`src/rtl/path_writer_pkg.sv`:
```
// Constants and state encoding shared by path_writer and the Dijkstra engine.
package path_writer_pkg;

    localparam int DEFAULT_MAX_NODES   = 16;
    localparam int DEFAULT_INDEX_WIDTH = 4;
    localparam int DEFAULT_MADDR_WIDTH = 8;
    localparam int DEFAULT_MDATA_WIDTH = 8;

    // Predecessor marker for "no predecessor"; instances slice it to INDEX_WIDTH bits.
    localparam logic [31:0] NO_PREVIOUS_NODE = 32'hFFFF_FFFF;

    typedef enum logic [2:0] {
        IDLE       = 3'd0,
        WALK       = 3'd1,
        WRITE_LEN  = 3'd2,
        WRITE_NODE = 3'd3,
        DONE       = 3'd4
    } pw_state_t;

endpackage

```
`src/rtl/path_stack.sv`:
```
// Node stack for path_writer: entry 0 loaded on init, append on push, indexed read.
module path_stack #(
    parameter int MAX_NODES   = 16,
    parameter int INDEX_WIDTH = 4
) (
    input  logic                   clock,
    input  logic                   reset,
    input  logic                   init,
    input  logic                   push,
    input  logic [INDEX_WIDTH-1:0] wr_data,
    input  logic [INDEX_WIDTH-1:0] rd_addr,
    output logic [INDEX_WIDTH-1:0] rd_data,
    output logic [INDEX_WIDTH-1:0] count
);

    logic [INDEX_WIDTH-1:0] mem_r [MAX_NODES];
    logic [INDEX_WIDTH-1:0] count_r;

    // Storage and fill count; pushes beyond the depth are dropped.
    always_ff @(posedge clock) begin
        if (!reset) begin
            count_r <= '0;
        end else if (init) begin
            mem_r[0] <= wr_data;
            count_r  <= INDEX_WIDTH'(1);
        end else if (push && (int'(count_r) < MAX_NODES)) begin
            mem_r[count_r] <= wr_data;
            count_r        <= count_r + INDEX_WIDTH'(1);
        end else begin
            count_r <= count_r;
        end
    end

    assign rd_data = mem_r[rd_addr];
    assign count   = count_r;

endmodule

```
`src/rtl/path_writer.sv`:
```
// Walks prev_vector from destination back to source, then writes the length word
// followed by the path (source first) through a valid/ready memory write port.
module path_writer
    import path_writer_pkg::*;
#(
    parameter int MAX_NODES   = DEFAULT_MAX_NODES,
    parameter int INDEX_WIDTH = DEFAULT_INDEX_WIDTH,
    parameter int MADDR_WIDTH = DEFAULT_MADDR_WIDTH,
    parameter int MDATA_WIDTH = DEFAULT_MDATA_WIDTH
) (
    input  logic                                  clock,
    input  logic                                  reset,
    input  logic                                  start,
    input  logic [INDEX_WIDTH-1:0]                source,
    input  logic [INDEX_WIDTH-1:0]                destination,
    input  logic [INDEX_WIDTH-1:0]                number_of_nodes,
    input  logic [MADDR_WIDTH-1:0]                out_base_address,
    input  logic [MAX_NODES-1:0][INDEX_WIDTH-1:0] prev_vector,
    output logic                                  mem_write_enable,
    input  logic                                  mem_write_ready,
    output logic [MADDR_WIDTH-1:0]                mem_addr,
    output logic [MDATA_WIDTH-1:0]                mem_write_data,
    output logic                                  busy,
    output logic                                  done,
    output logic                                  no_path,
    output logic [INDEX_WIDTH-1:0]                path_length
);

    localparam logic [INDEX_WIDTH-1:0] NO_PREV = NO_PREVIOUS_NODE[INDEX_WIDTH-1:0];

    pw_state_t              state_r;
    logic [INDEX_WIDTH-1:0] src_r, nodes_r, cur_r, len_r, k_r;
    logic [MADDR_WIDTH-1:0] base_r, addr_r;
    logic [MDATA_WIDTH-1:0] data_r;
    logic                   en_r, busy_r, done_r, no_path_r;

    logic                   st_init_s, st_push_s, walk_bad_s;
    logic [INDEX_WIDTH-1:0] st_wdata_s, st_raddr_s, st_rdata_s, st_count_s, p_s;

    path_stack #(.MAX_NODES(MAX_NODES), .INDEX_WIDTH(INDEX_WIDTH)) u_stack (
        .clock   (clock),
        .reset   (reset),
        .init    (st_init_s),
        .push    (st_push_s),
        .wr_data (st_wdata_s),
        .rd_addr (st_raddr_s),
        .rd_data (st_rdata_s),
        .count   (st_count_s)
    );

    assign p_s        = prev_vector[cur_r];
    assign walk_bad_s = (p_s == NO_PREV) || (p_s >= nodes_r) || (st_count_s == nodes_r);
    // Stack slot of the word after the one being presented (k_r is 0 during WRITE_LEN).
    assign st_raddr_s = len_r - k_r - INDEX_WIDTH'(1);

    // Stack load/push requests derived from the current state.
    always_comb begin
        st_init_s  = 1'b0;
        st_push_s  = 1'b0;
        st_wdata_s = '0;
        case (state_r)
            IDLE, DONE: begin
                if (start) begin
                    st_init_s  = 1'b1;
                    st_wdata_s = destination;
                end else begin
                    st_init_s = 1'b0;
                end
            end
            WALK: begin
                if ((cur_r != src_r) && !walk_bad_s) begin
                    st_push_s  = 1'b1;
                    st_wdata_s = p_s;
                end else begin
                    st_push_s = 1'b0;
                end
            end
            default: begin
                st_init_s = 1'b0;
            end
        endcase
    end

    // Control FSM with registered write port and status outputs.
    always_ff @(posedge clock) begin
        if (!reset) begin
            state_r   <= IDLE;
            src_r     <= '0;
            nodes_r   <= '0;
            cur_r     <= '0;
            len_r     <= '0;
            k_r       <= '0;
            base_r    <= '0;
            addr_r    <= '0;
            data_r    <= '0;
            en_r      <= 1'b0;
            busy_r    <= 1'b0;
            done_r    <= 1'b0;
            no_path_r <= 1'b0;
        end else begin
            case (state_r)
                IDLE, DONE: begin
                    if (start) begin
                        src_r     <= source;
                        nodes_r   <= number_of_nodes;
                        base_r    <= out_base_address;
                        cur_r     <= destination;
                        k_r       <= '0;
                        len_r     <= '0;
                        done_r    <= 1'b0;
                        no_path_r <= 1'b0;
                        busy_r    <= 1'b1;
                        state_r   <= WALK;
                    end else begin
                        state_r <= state_r;
                    end
                end
                WALK: begin
                    if (cur_r == src_r) begin
                        len_r   <= st_count_s;
                        addr_r  <= base_r;
                        data_r  <= MDATA_WIDTH'(st_count_s);
                        en_r    <= 1'b1;
                        state_r <= WRITE_LEN;
                    end else if (walk_bad_s) begin
                        no_path_r <= 1'b1;
                        len_r     <= '0;
                        addr_r    <= base_r;
                        data_r    <= '0;
                        en_r      <= 1'b1;
                        state_r   <= WRITE_LEN;
                    end else begin
                        cur_r <= p_s;
                    end
                end
                WRITE_LEN, WRITE_NODE: begin
                    if (mem_write_ready) begin
                        if (no_path_r || ((state_r == WRITE_NODE) && (k_r == len_r))) begin
                            en_r    <= 1'b0;
                            busy_r  <= 1'b0;
                            done_r  <= 1'b1;
                            state_r <= DONE;
                        end else begin
                            k_r     <= k_r + INDEX_WIDTH'(1);
                            addr_r  <= addr_r + MADDR_WIDTH'(1);
                            data_r  <= MDATA_WIDTH'(st_rdata_s);
                            state_r <= WRITE_NODE;
                        end
                    end else begin
                        state_r <= state_r;
                    end
                end
                default: begin
                    state_r <= IDLE;
                    en_r    <= 1'b0;
                    busy_r  <= 1'b0;
                end
            endcase
        end
    end

    assign mem_write_enable = en_r;
    assign mem_addr         = addr_r;
    assign mem_write_data   = data_r;
    assign busy             = busy_r;
    assign done             = done_r;
    assign no_path          = no_path_r;
    assign path_length      = len_r;

endmodule

```
`config.mk`:
```
export PLATFORM = ihp-sg13g2
export DESIGN_NAME = path_writer
export DESIGN_NICKNAME = d
export VERILOG_FILES = /design/src/rtl/path_writer_pkg.sv /design/src/rtl/path_stack.sv /design/src/rtl/path_writer.sv
export SDC_FILE = /design/constraint.sdc
export NUM_CORES = 1
export LEC_CHECK = 0
export BUFFER_PORTS_ARGS = -buffer_cell sg13g2_buf_2
export CAP_MARGIN = 20
export CORE_MARGIN = 20
export CORE_UTILIZATION = 37
export CTS_CLUSTER_DIAMETER = 30
export DETAILED_ROUTE_END_ITERATION = 8
export HOLD_SLACK_MARGIN = 0.08
export PLACE_DENSITY = 0.59
export SLEW_MARGIN = 5
export SYNTH_ARGS = -nofsm -noshare
export SYNTH_HDL_FRONTEND = slang
export SYNTH_SLANG_ARGS = --single-unit
```
`constraint.sdc`:
```
create_clock -name clock -period 6.24 [get_ports clock]
set_clock_uncertainty 0.15 [all_clocks]
set_input_delay 0.312 -clock clock [delete_from_list [all_inputs] [get_ports clock]]
set_output_delay 0.312 -clock clock [all_outputs]
set_load 0.1 [all_outputs]
```
==> qor.yml, run 1 <==
clock_network:
  cts_tree: "built"
  cts_buffer_depth: 3
  clock_latency_ps: 370
  cts_root_buffer: "buf_8"
  cts.sinks: 115
  path_clk_slew_ps: 20
  post_cts_resized: 0
  cts_setup_buffers: 0
  cts_buffers: 49
  htreeDepth: 5
global_route:
  antenna_found_initial: 0
  grt_first_pass_wirelength_mm: 39.24
  first_global_vias: 5629
  grt_max_degree: 17
  grt_usage_pct: 7.165
  grt-ovfl-total: 0
place:
  port_buffers: 107
  dp_hpwl_mm: 19.58
  place_area_sq_um: 13730
  place_congestion: 0.6336
  dp_slack_ps: 3066
routing:
  route.detailed.drc: 0
  drt-initial-drc-count: 148
  wire_per_inst_um: 27.69
  viasPerCell: 5.619
  vias: 5181
  routed_wl_mm: 25.53
  drtAntennaViolNets: 0
  drt_pre_antenna_iters: 4
worst_setup_path:
  arrival_ps: 3320
  crit_required_ps: 6340
  cp_max_fo: 8
  endpoint_kind: "register"
  critPathKind: "register to register"
  crit_path_start_kind: "register"
sta:
  fin_crit_ps: 3215
  hold_violations: 0
  setup_viol: 0
  worst_slew_pin_slew_ps: 886.0
  setup_ws_ps: 3025
  max_freq_mhz: 311.0
  layout_worst_path_cycle_share_pct: 51.52
  max-slew-margin-rel_pct: 64.66
  whs_ps: 150.2
  setup_tns_ps: 0
  rsz0062_at_grt: "no"
  slew_violations: 0
  drv_fanout: 1
power_and_ir_drop:
  vdd_drop_max_uv: 2107
  leakage_nw: 1130
  p_per_area_nw_per_um2: 180.4
die:
  core_sq_um: 32150
  start_util_pct: 37.85
  dieHeight_um: 221.4
  die_area_sq_um: 49000
  io_pins: 112
  fp-row-count: 47
  die_w_um: 221.4
  nWellTaps: 0
layout:
  layout_common_cells: "115 x dfrbpq_1, 115 x tiehi, 107 x buf_2"
  postLayoutCellArea_sq_um: 15650
  diodes: 0
  fin_nets: 999
  drive_above_1_share_pct: 18.11
  fillCellCount: 1841
  syn2layout_area_growth_pct: 28.61
hold_path:
  hp-class: "register to register"
synth:
  ys.flop_type: "dfrbpq_1"
  netlist-cell-type-count: 33
  ys_ff_latch: 115
  synth_area_sq_um: 12170
  synth.avg_cell_area_sq_um: 19.44
  yosys_warnings: 1
  yosysSeqAreaShare_pct: 46.30
  syn_inst: 626
run:
  cap_violations: 0
outcome:
  status: "finished, violations left"
  violations: "max-fanout violations"
==> kinds of logic (layout without fill, tap and decap cells) <==
logic type | count (synthesis) | in the layout | synth area share, %
flops | 115 | 115 | 46.30
other cells | 2 | 119 | 0.1193
xor+xnor | 21 | 21 | 2.505
mux | 128 | 128 | 23.68
simple gates | 187 | 187 | 14.12
buf+inv | 74 | 253 | 5.651
compound gates | 99 | 99 | 7.631
==> flip-flops by register name, summed over array words and instances, names as in the netlist, 3 cells and up <==
name,flops
mem_write_data,4
state_r,3
u_stack.mem_r,64
mem_addr,8
u_stack.count,4
nodes_r,4
cur_r,4
k_r,4
src_r,4
base_r,8
path_length,4
==> power by group <==
part	switching, mW	internal [mW]
clock	0.300	0.765
sequential	0.0410	1.09
combinational	0.363	0.260
total	0.704	2.12
==> worst paths after layout <==
check | from | cells past startpoint | to | slack, ps
min reg2reg | base_r[4]$_SDFFE_PN0P_ | 2 | base_r[4]$_SDFFE_PN0P_ | 150
min | base_r[4]$_SDFFE_PN0P_ | 2 | base_r[4]$_SDFFE_PN0P_ | 150
max | cur_r[2]$_SDFFE_PN0P_ | 13 | u_stack.mem_r[11][0]$_DFFE_PP_ | 3020
max reg2reg | cur_r[2]$_SDFFE_PN0P_ | 13 | u_stack.mem_r[11][0]$_DFFE_PP_ | 3020
==> synth_stat cells, drive strengths merged, types with 9 or more instances <==
master / instances / area share, %
dfrbpq: 115 / 46
mux2: 100 / 15
nand2: 66 / 3.9
buf: 60 / 5.0
a21oi: 49 / 3.7
o21ai: 36 / 2.7
mux4: 28 / 8.8
nor2: 24 / 1.4
nor3: 22 / 2.0
nand3: 15 / 1.1
xor2: 15 / 1.8
inv: 14 / 0.63
nor4: 13 / 1.6
and2: 12 / 0.89
a22oi: 11 / 0.98
nand2b: 9 / 0.67
==> final cells by class <==
type / count / area, sq um / share of cell area [%]
clock inverter: 13 / 70.76 / 0.4521
multi-input combinational: 435 / 5833 / 37.27
timing repair buffer: 177 / 1669 / 10.67
tie: 119 / 863.7 / 5.518
inverter: 14 / 76.20 / 0.4869
sequential: 115 / 5634 / 36.00
clock buffer: 49 / 1504 / 9.611
==> per-stage QoR <==
stage | cells | power, mW | utilization [%]
floorplan | 743 | 1.630 | -
global placement | 839 | 1.757 | 42.72
detailed placement | 839 | 1.759 | 42.72
CTS | 922 | 2.838 | 48.68
global route | 922 | 2.940 | 48.68
finish | 922 | 2.823 | 48.68
==> layer usage <==
metal   vias to the layer above  global-route usage [%]  share of wire [%]  wire length [um]
Metal1                     2816                       -                  -                 -
Metal3                       55                   11.67                 46             11670
Metal2                     2310                   17.62                 53             13570
Metal5                        -                       0                  0                 0
Metal4                        0                       0                1.1               292
==> what timing repair did <==
action,in CTS,in global routing
endpoints found under the setup margin,0,0
endpoints found under the hold margin,21,0
hold buffers,21,0
==> critical path, cell delays in order, from the launching register on <==
cell	delay [ps]
dfrbpq_1	250
buf_1	280
buf_1	330
mux2_1	230
mux4_1	200
a22oi_1	110
nor3_1	80
nor4_2	190
nand3_1	260
buf_1	210
buf_1	160
buf_1	170
nor3_2	250
mux2_1	210
No activity file was read; power rests on OpenSTA's default activity.
==> inputs of run 2 (changes only) <==
==> constraint.sdc (replaced) <==
create_clock -name clock -period 3.35 [get_ports clock]
set_clock_uncertainty 0.15 [all_clocks]
set_input_delay 0.1675 -clock clock [delete_from_list [all_inputs] [get_ports clock]]
set_output_delay 0.1675 -clock clock [all_outputs]
set_load 0.1 [all_outputs]
==> run 2 against run 1 <==
  * The run still ends with max-fanout violations unresolved
  * Global-route usage fell by 0.19 points
  * Register-to-register slack got worse by 2600 ps
  * First-iteration DRC count is 7.4% lower
  * Via count grew 1.1%
  * Total power up 87%
  * Maximum frequency is 11% higher
  * Sequential cell count is the same
  * Largest cell class unchanged
  * Routed wire length is 2.2% lower
  * Final area grew 0.89%
==> qor.yml, run 2 (synthesis results as in run 1) <==
sta:
  max-slew-margin-rel_pct: 74.05
  rsz0062_at_grt: "no"
  max_freq_mhz: 344.9
  drv_fanout: 1
  slew_violations: 0
  setup_viol: 0
  layout_worst_path_cycle_share_pct: 86.56
  worst_slew_pin_slew_ps: 650.6
  setup_tns_ps: 0
  fin_crit_ps: 2900
  whs_ps: 145.7
  hold_violations: 0
power_and_ir_drop:
  clkPwrFrac_pct: 37.5
  switching_share_pct: 24.90
  p_switching_mw: 1.313
  leakage_nw: 1131
  internal-power_mw: 3.958
  comb_power_share_pct: 22.4
  vdd_drop_max_uv: 7263
  p_per_area_nw_per_um2: 333.9
  p_seq_share_pct: 40.1
routing:
  wl_metal4_um: 354
  wire_per_inst_um: 26.76
  route.detailed.drc: 0
  drt-initial-drc-count: 137
  wl_metal3_mm: 11.23
  wl_metal2_mm: 13.39
  routed_wl_mm: 24.97
  viasPerCell: 5.615
  drtAntennaViolNets: 0
  drt_pre_antenna_iters: 4
  vias: 5239
global_route:
  grt-ovfl-total: 0
  grt_first_pass_wirelength_mm: 38.53
  grt_usage_pct: 6.977
  grt_max_degree: 17
  first_global_vias: 5621
  antenna_found_initial: 0
layout:
  fillCellCount: 1799
  layout_common_cells: "115 x dfrbpq_1, 115 x tiehi, 111 x buf_2"
  utilization_pct: 49.12
  syn2layout_area_growth_pct: 29.76
  largest_reg_flops: 64
  postLayoutCellArea_sq_um: 15790
  diodes: 0
  drive_above_1_share_pct: 18.44
  top_register: "u_stack.mem_r"
  fin_nets: 1010
run:
  cap_violations: 0
worst_setup_path:
  path_delay_family: "compound AO/OA/AOI/OAI gates"
  arrival_ps: 3000
  r2r_slack_ps: 450
  slowest_stage: "o21ai_1"
  crit_chain: "buf_1 > buf_1 > mux2_1 > mux4_1 > a22oi_1 > nor3_1 > nor4_2 > nand3_1 > o21ai_1 > buf_2 > mux2_1"
  reg2reg_depth: 11
  max_stage_delay_ps: 530
  rr_startpoint: "cur_r[2]$_SDFFE_PN0P_"
  reg2reg_to: "u_stack.mem_r[6][3]$_DFFE_PP_"
  crit_path_start_kind: "register"
  crit_required_ps: 3450
  cp_max_fo: 8
  critPathKind: "register to register"
  critical_path_buf_inv_count: 3
  endpoint_kind: "register"
place:
  dp_hpwl_mm: 19.49
  place_area_sq_um: 13790
  place_congestion: 0.6305
  port_buffers: 107
clock_network:
  cts_buffers: 49
  path_clk_slew_ps: 20
  cts_buffer_depth: 3
  post_cts_resized: 0
  cts_root_buffer: "buf_8"
  cts_tree: "built"
  clock_latency_ps: 370
  cts_setup_buffers: 0
  htreeDepth: 5
  cts.sinks: 115
outcome:
  violations: "max-fanout violations"
  status: "finished, violations left"
die:
  nWellTaps: 0
  core_sq_um: 32150
  fp-row-count: 47
  dieHeight_um: 221.4
  die_w_um: 221.4
  die_area_sq_um: 49000
  io_pins: 112
  start_util_pct: 37.85
hold_path:
  holdCritStartpoint: "base_r[0]$_SDFFE_PN0P_"
  min_to: "base_r[0]$_SDFFE_PN0P_"
  hp-class: "register to register"
  min_path_cells: 2
run 2: final cells by class:
type	count	area, sq um	share of cell area, %
inverters	14	76.20	0.4826
multi-input cells	435	5833	36.94
flip-flops and latches	115	5634	35.68
repair buffers	188	1809	11.46
clock inverters	13	70.76	0.4481
clock buffers	49	1504	9.525
tie cells	119	863.7	5.469
run 2: per-stage QoR:
stage	setup WS, ps	total power [mW]	std cells
finish	450.2	5.272	933
global route	242.9	5.487	933
CTS	391.9	5.295	933
detailed placement	390.8	3.281	845
global placement	462.7	3.280	845
floorplan	1179	3.035	743
run 2: metal layers:
layer	GRT usage [%]	share of wire [%]	vias to the layer above
Metal2	17.28	54	2333
Metal5	0	0	-
Metal1	-	-	2835
Metal3	11.27	45	71
Metal4	0	1.4	0
run 2: worst register-to-register path: stages, from the launching register on:
cell and delay [ps]:
dfrbpq_1 270, buf_1 150, buf_1 210, mux2_1 210, mux4_1 200, a22oi_1 130
nor3_1 90, nor4_2 190, nand3_1 280, o21ai_1 530, buf_2 250, mux2_1 120
run 2: worst max path at each step:
stage | to | slack [ps] | startpoint | cells past startpoint
2_1_floorplan | mem_write_data[1]$_SDFFE_PN0P_ | 1180 | path_length[1]$_SDFFE_PN0P_ | 9
3_3_place_gp | u_stack.mem_r[0][3]$_DFFE_PP_ | 460 | cur_r[2]$_SDFFE_PN0P_ | 11
3_5_place_dp | u_stack.mem_r[6][3]$_DFFE_PP_ | 390 | cur_r[2]$_SDFFE_PN0P_ | 11
4_1_cts | u_stack.mem_r[6][3]$_DFFE_PP_ | 390 | cur_r[2]$_SDFFE_PN0P_ | 11
5_1_grt | u_stack.mem_r[6][3]$_DFFE_PP_ | 240 | cur_r[2]$_SDFFE_PN0P_ | 11
6_report | u_stack.mem_r[6][3]$_DFFE_PP_ | 450 | cur_r[2]$_SDFFE_PN0P_ | 11
run 2: repair_timing:
item,CTS,global route
hold endpoints to repair,38,0
setup endpoints to repair,0,0
hold buffers,26,0
run 2: power by group through the flow:
stage | registers (mW) | clock network (mW) | logic, mW
finish | 2.11 | 1.98 | 1.18
global route | 2.13 | 2.08 | 1.29
CTS | 2.11 | 2.00 | 1.18
detailed placement | 2.13 | 0 | 1.15
global placement | 2.13 | 0 | 1.15
floorplan | 2.21 | 0 | 0.820
==> inputs of run 3 (changes only) <==
--- a/config.mk
+++ b/config.mk
@@ -8,11 +8,11 @@
 export BUFFER_PORTS_ARGS = -buffer_cell sg13g2_buf_2
 export CAP_MARGIN = 20
 export CORE_MARGIN = 20
-export CORE_UTILIZATION = 37
+export CORE_UTILIZATION = 56
 export CTS_CLUSTER_DIAMETER = 30
 export DETAILED_ROUTE_END_ITERATION = 8
 export HOLD_SLACK_MARGIN = 0.08
-export PLACE_DENSITY = 0.59
+export PLACE_DENSITY = 0.83
 export SLEW_MARGIN = 5
 export SYNTH_ARGS = -nofsm -noshare
 export SYNTH_HDL_FRONTEND = slang
==> run 3 against run 2 <==
  * The flow still finishes with violations (max-fanout violations)
  * Global-route usage is 3.3 points higher
  * Clock power hardly changed
  * Die area is 28% lower
  * Combinational power barely moved
  * Routed wire length rose by 7.5%
==> qor.yml, run 3 (synthesis results as in run 1) <==
outcome:
  status: "finished, violations left"
  violations: "max-fanout violations"
global_route:
  antenna_found_initial: 0
  first_global_vias: 5904
  top_usage_layer: "Metal2"
  use_metal3_pct: 14.74
  grt_first_pass_wirelength_mm: 41.63
  metal2_usage_pct: 27.19
  grt_max_degree: 17
  grt_usage_pct: 10.27
  grt-ovfl-total: 0
  grtUsagemetal4_pct: 0.6936
die:
  io_pins: 112
  fp-row-count: 38
  dieHeight_um: 187.4
  nWellTaps: 0
  die_w_um: 187.4
  start_util_pct: 57.68
  die_area_sq_um: 35120
  core_sq_um: 21100
place:
  port_buffers: 107
  dp_slack_ps: 462.5
  dp_hpwl_mm: 19.83
  place_congestion: 0.6122
  dp.cells: 840
  place_area_sq_um: 13740
clock_network:
  cts_hold_buf: 26
  post_cts_resized: 0
  htreeDepth: 5
  clock_latency_ps: 370
  cts_buffers: 49
  cts_setup_buffers: 0
  cts.sinks: 115
  cts_root_buffer: "buf_8"
  cts_tree: "built"
  path_clk_slew_ps: 30
  cts_buffer_depth: 3
run:
  cap_violations: 0
sta:
  hold_violations: 0
  setup_viol: 0
  layout_worst_path_cycle_share_pct: 88.34
  drv_fanout: 1
  max_freq_mhz: 337.9
  worst_slew_pin_slew_ps: 633.2
  max-slew-margin-rel_pct: 74.75
  whs_ps: 151.5
  fin_crit_ps: 2959
  setup_ws_ps: 390.5
  rsz0062_at_grt: "no"
  setup_tns_ps: 0
  slew_violations: 0
worst_setup_path:
  rr_startpoint: "cur_r[2]$_SDFFE_PN0P_"
  cp_max_fo: 8
  worstSetupStartpoint: "cur_r[2]$_SDFFE_PN0P_"
  arrival_ps: 3050
  critPathKind: "register to register"
  endpoint_kind: "register"
  crit_path_start_kind: "register"
  crit_required_ps: 3440
power_and_ir_drop:
  clkPwrFrac_pct: 37.5
  leakage_nw: 468.3
  internal-power_mw: 3.953
  p_seq_share_pct: 39.9
  vdd_drop_max_uv: 3847
  finalPower_mw: 5.305
  p_per_area_nw_per_um2: 337.0
  comb_power_share_pct: 22.5
  p_switching_mw: 1.352
  switching_share_pct: 25.48
layout:
  top_register: "u_stack.mem_r"
  layout_common_cells: "115 x dfrbpq_1, 115 x tiehi, 109 x buf_2"
  syn2layout_area_growth_pct: 29.37
  fin_nets: 1005
  postLayoutCellArea_sq_um: 15740
  drive_above_1_share_pct: 18.21
  largest_reg_flops: 64
  diodes: 0
  instances_no_fill: 928
  utilization_pct: 74.62
routing:
  viasPerCell: 6.148
  routed_wl_mm: 26.85
  wire_per_inst_um: 28.93
  drtAntennaViolNets: 0
  vias: 5705
  drt-initial-drc-count: 349
  drt_pre_antenna_iters: 5
  route.detailed.drc: 0
hold_path:
  hp-class: "register to register"
  holdCritStartpoint: "base_r[0]$_SDFFE_PN0P_"
## run 3: per-layer routing
| layer | wire length [um] | share of wire (%) | vias to the layer above |
|---|---|---|---|
| Metal1 | - | - | 2825 |
| Metal2 | 14600 | 54 | 2671 |
| Metal3 | 10870 | 40 | 209 |
| Metal4 | 1385 | 5.2 | 0 |
| Metal5 | 0 | 0 | - |
## run 3: area by class of cell
class,count,area (sq um)
flip-flops and latches,115,5634
repair buffers,183,1762
clock buffers,49,1504
inverters,14,76.20
tie cells,119,863.7
multi-input cells,435,5833
fillers,801,5354
clock inverters,13,70.76
## run 3: path summary, 6_finish.rpt
check                                  endpoint  slack (ps)  depth (start not counted)
setup reg to reg  u_stack.mem_r[5][2]$_DFFE_PP_         390                         11
hold / removal           base_r[0]$_SDFFE_PN0P_         150                          2
hold reg to reg          base_r[0]$_SDFFE_PN0P_         150                          2
setup / recovery  u_stack.mem_r[5][2]$_DFFE_PP_         390                         11
## run 3: critical path, stage by stage (launching register included)
cell and delay (ps):
dfrbpq_1 260, buf_1 230, buf_1 220, mux2_1 210, mux4_1 210, mux2_1 160, or2_1 120, nand4_1 80
nand3_1 300, o21ai_1 470, buf_1 270, mux2_1 150
## run 3: power by group through the flow
stage                     Clock, mW  Sequential [mW]  Combinational (mW)
final                          1.99             2.12                1.20
after global placement            0             2.12                1.10
after global routing           2.08             2.13                1.29
after detailed placement          0             2.13                1.14
after floorplan                   0             2.21               0.820
after CTS                      2.00             2.12                1.17
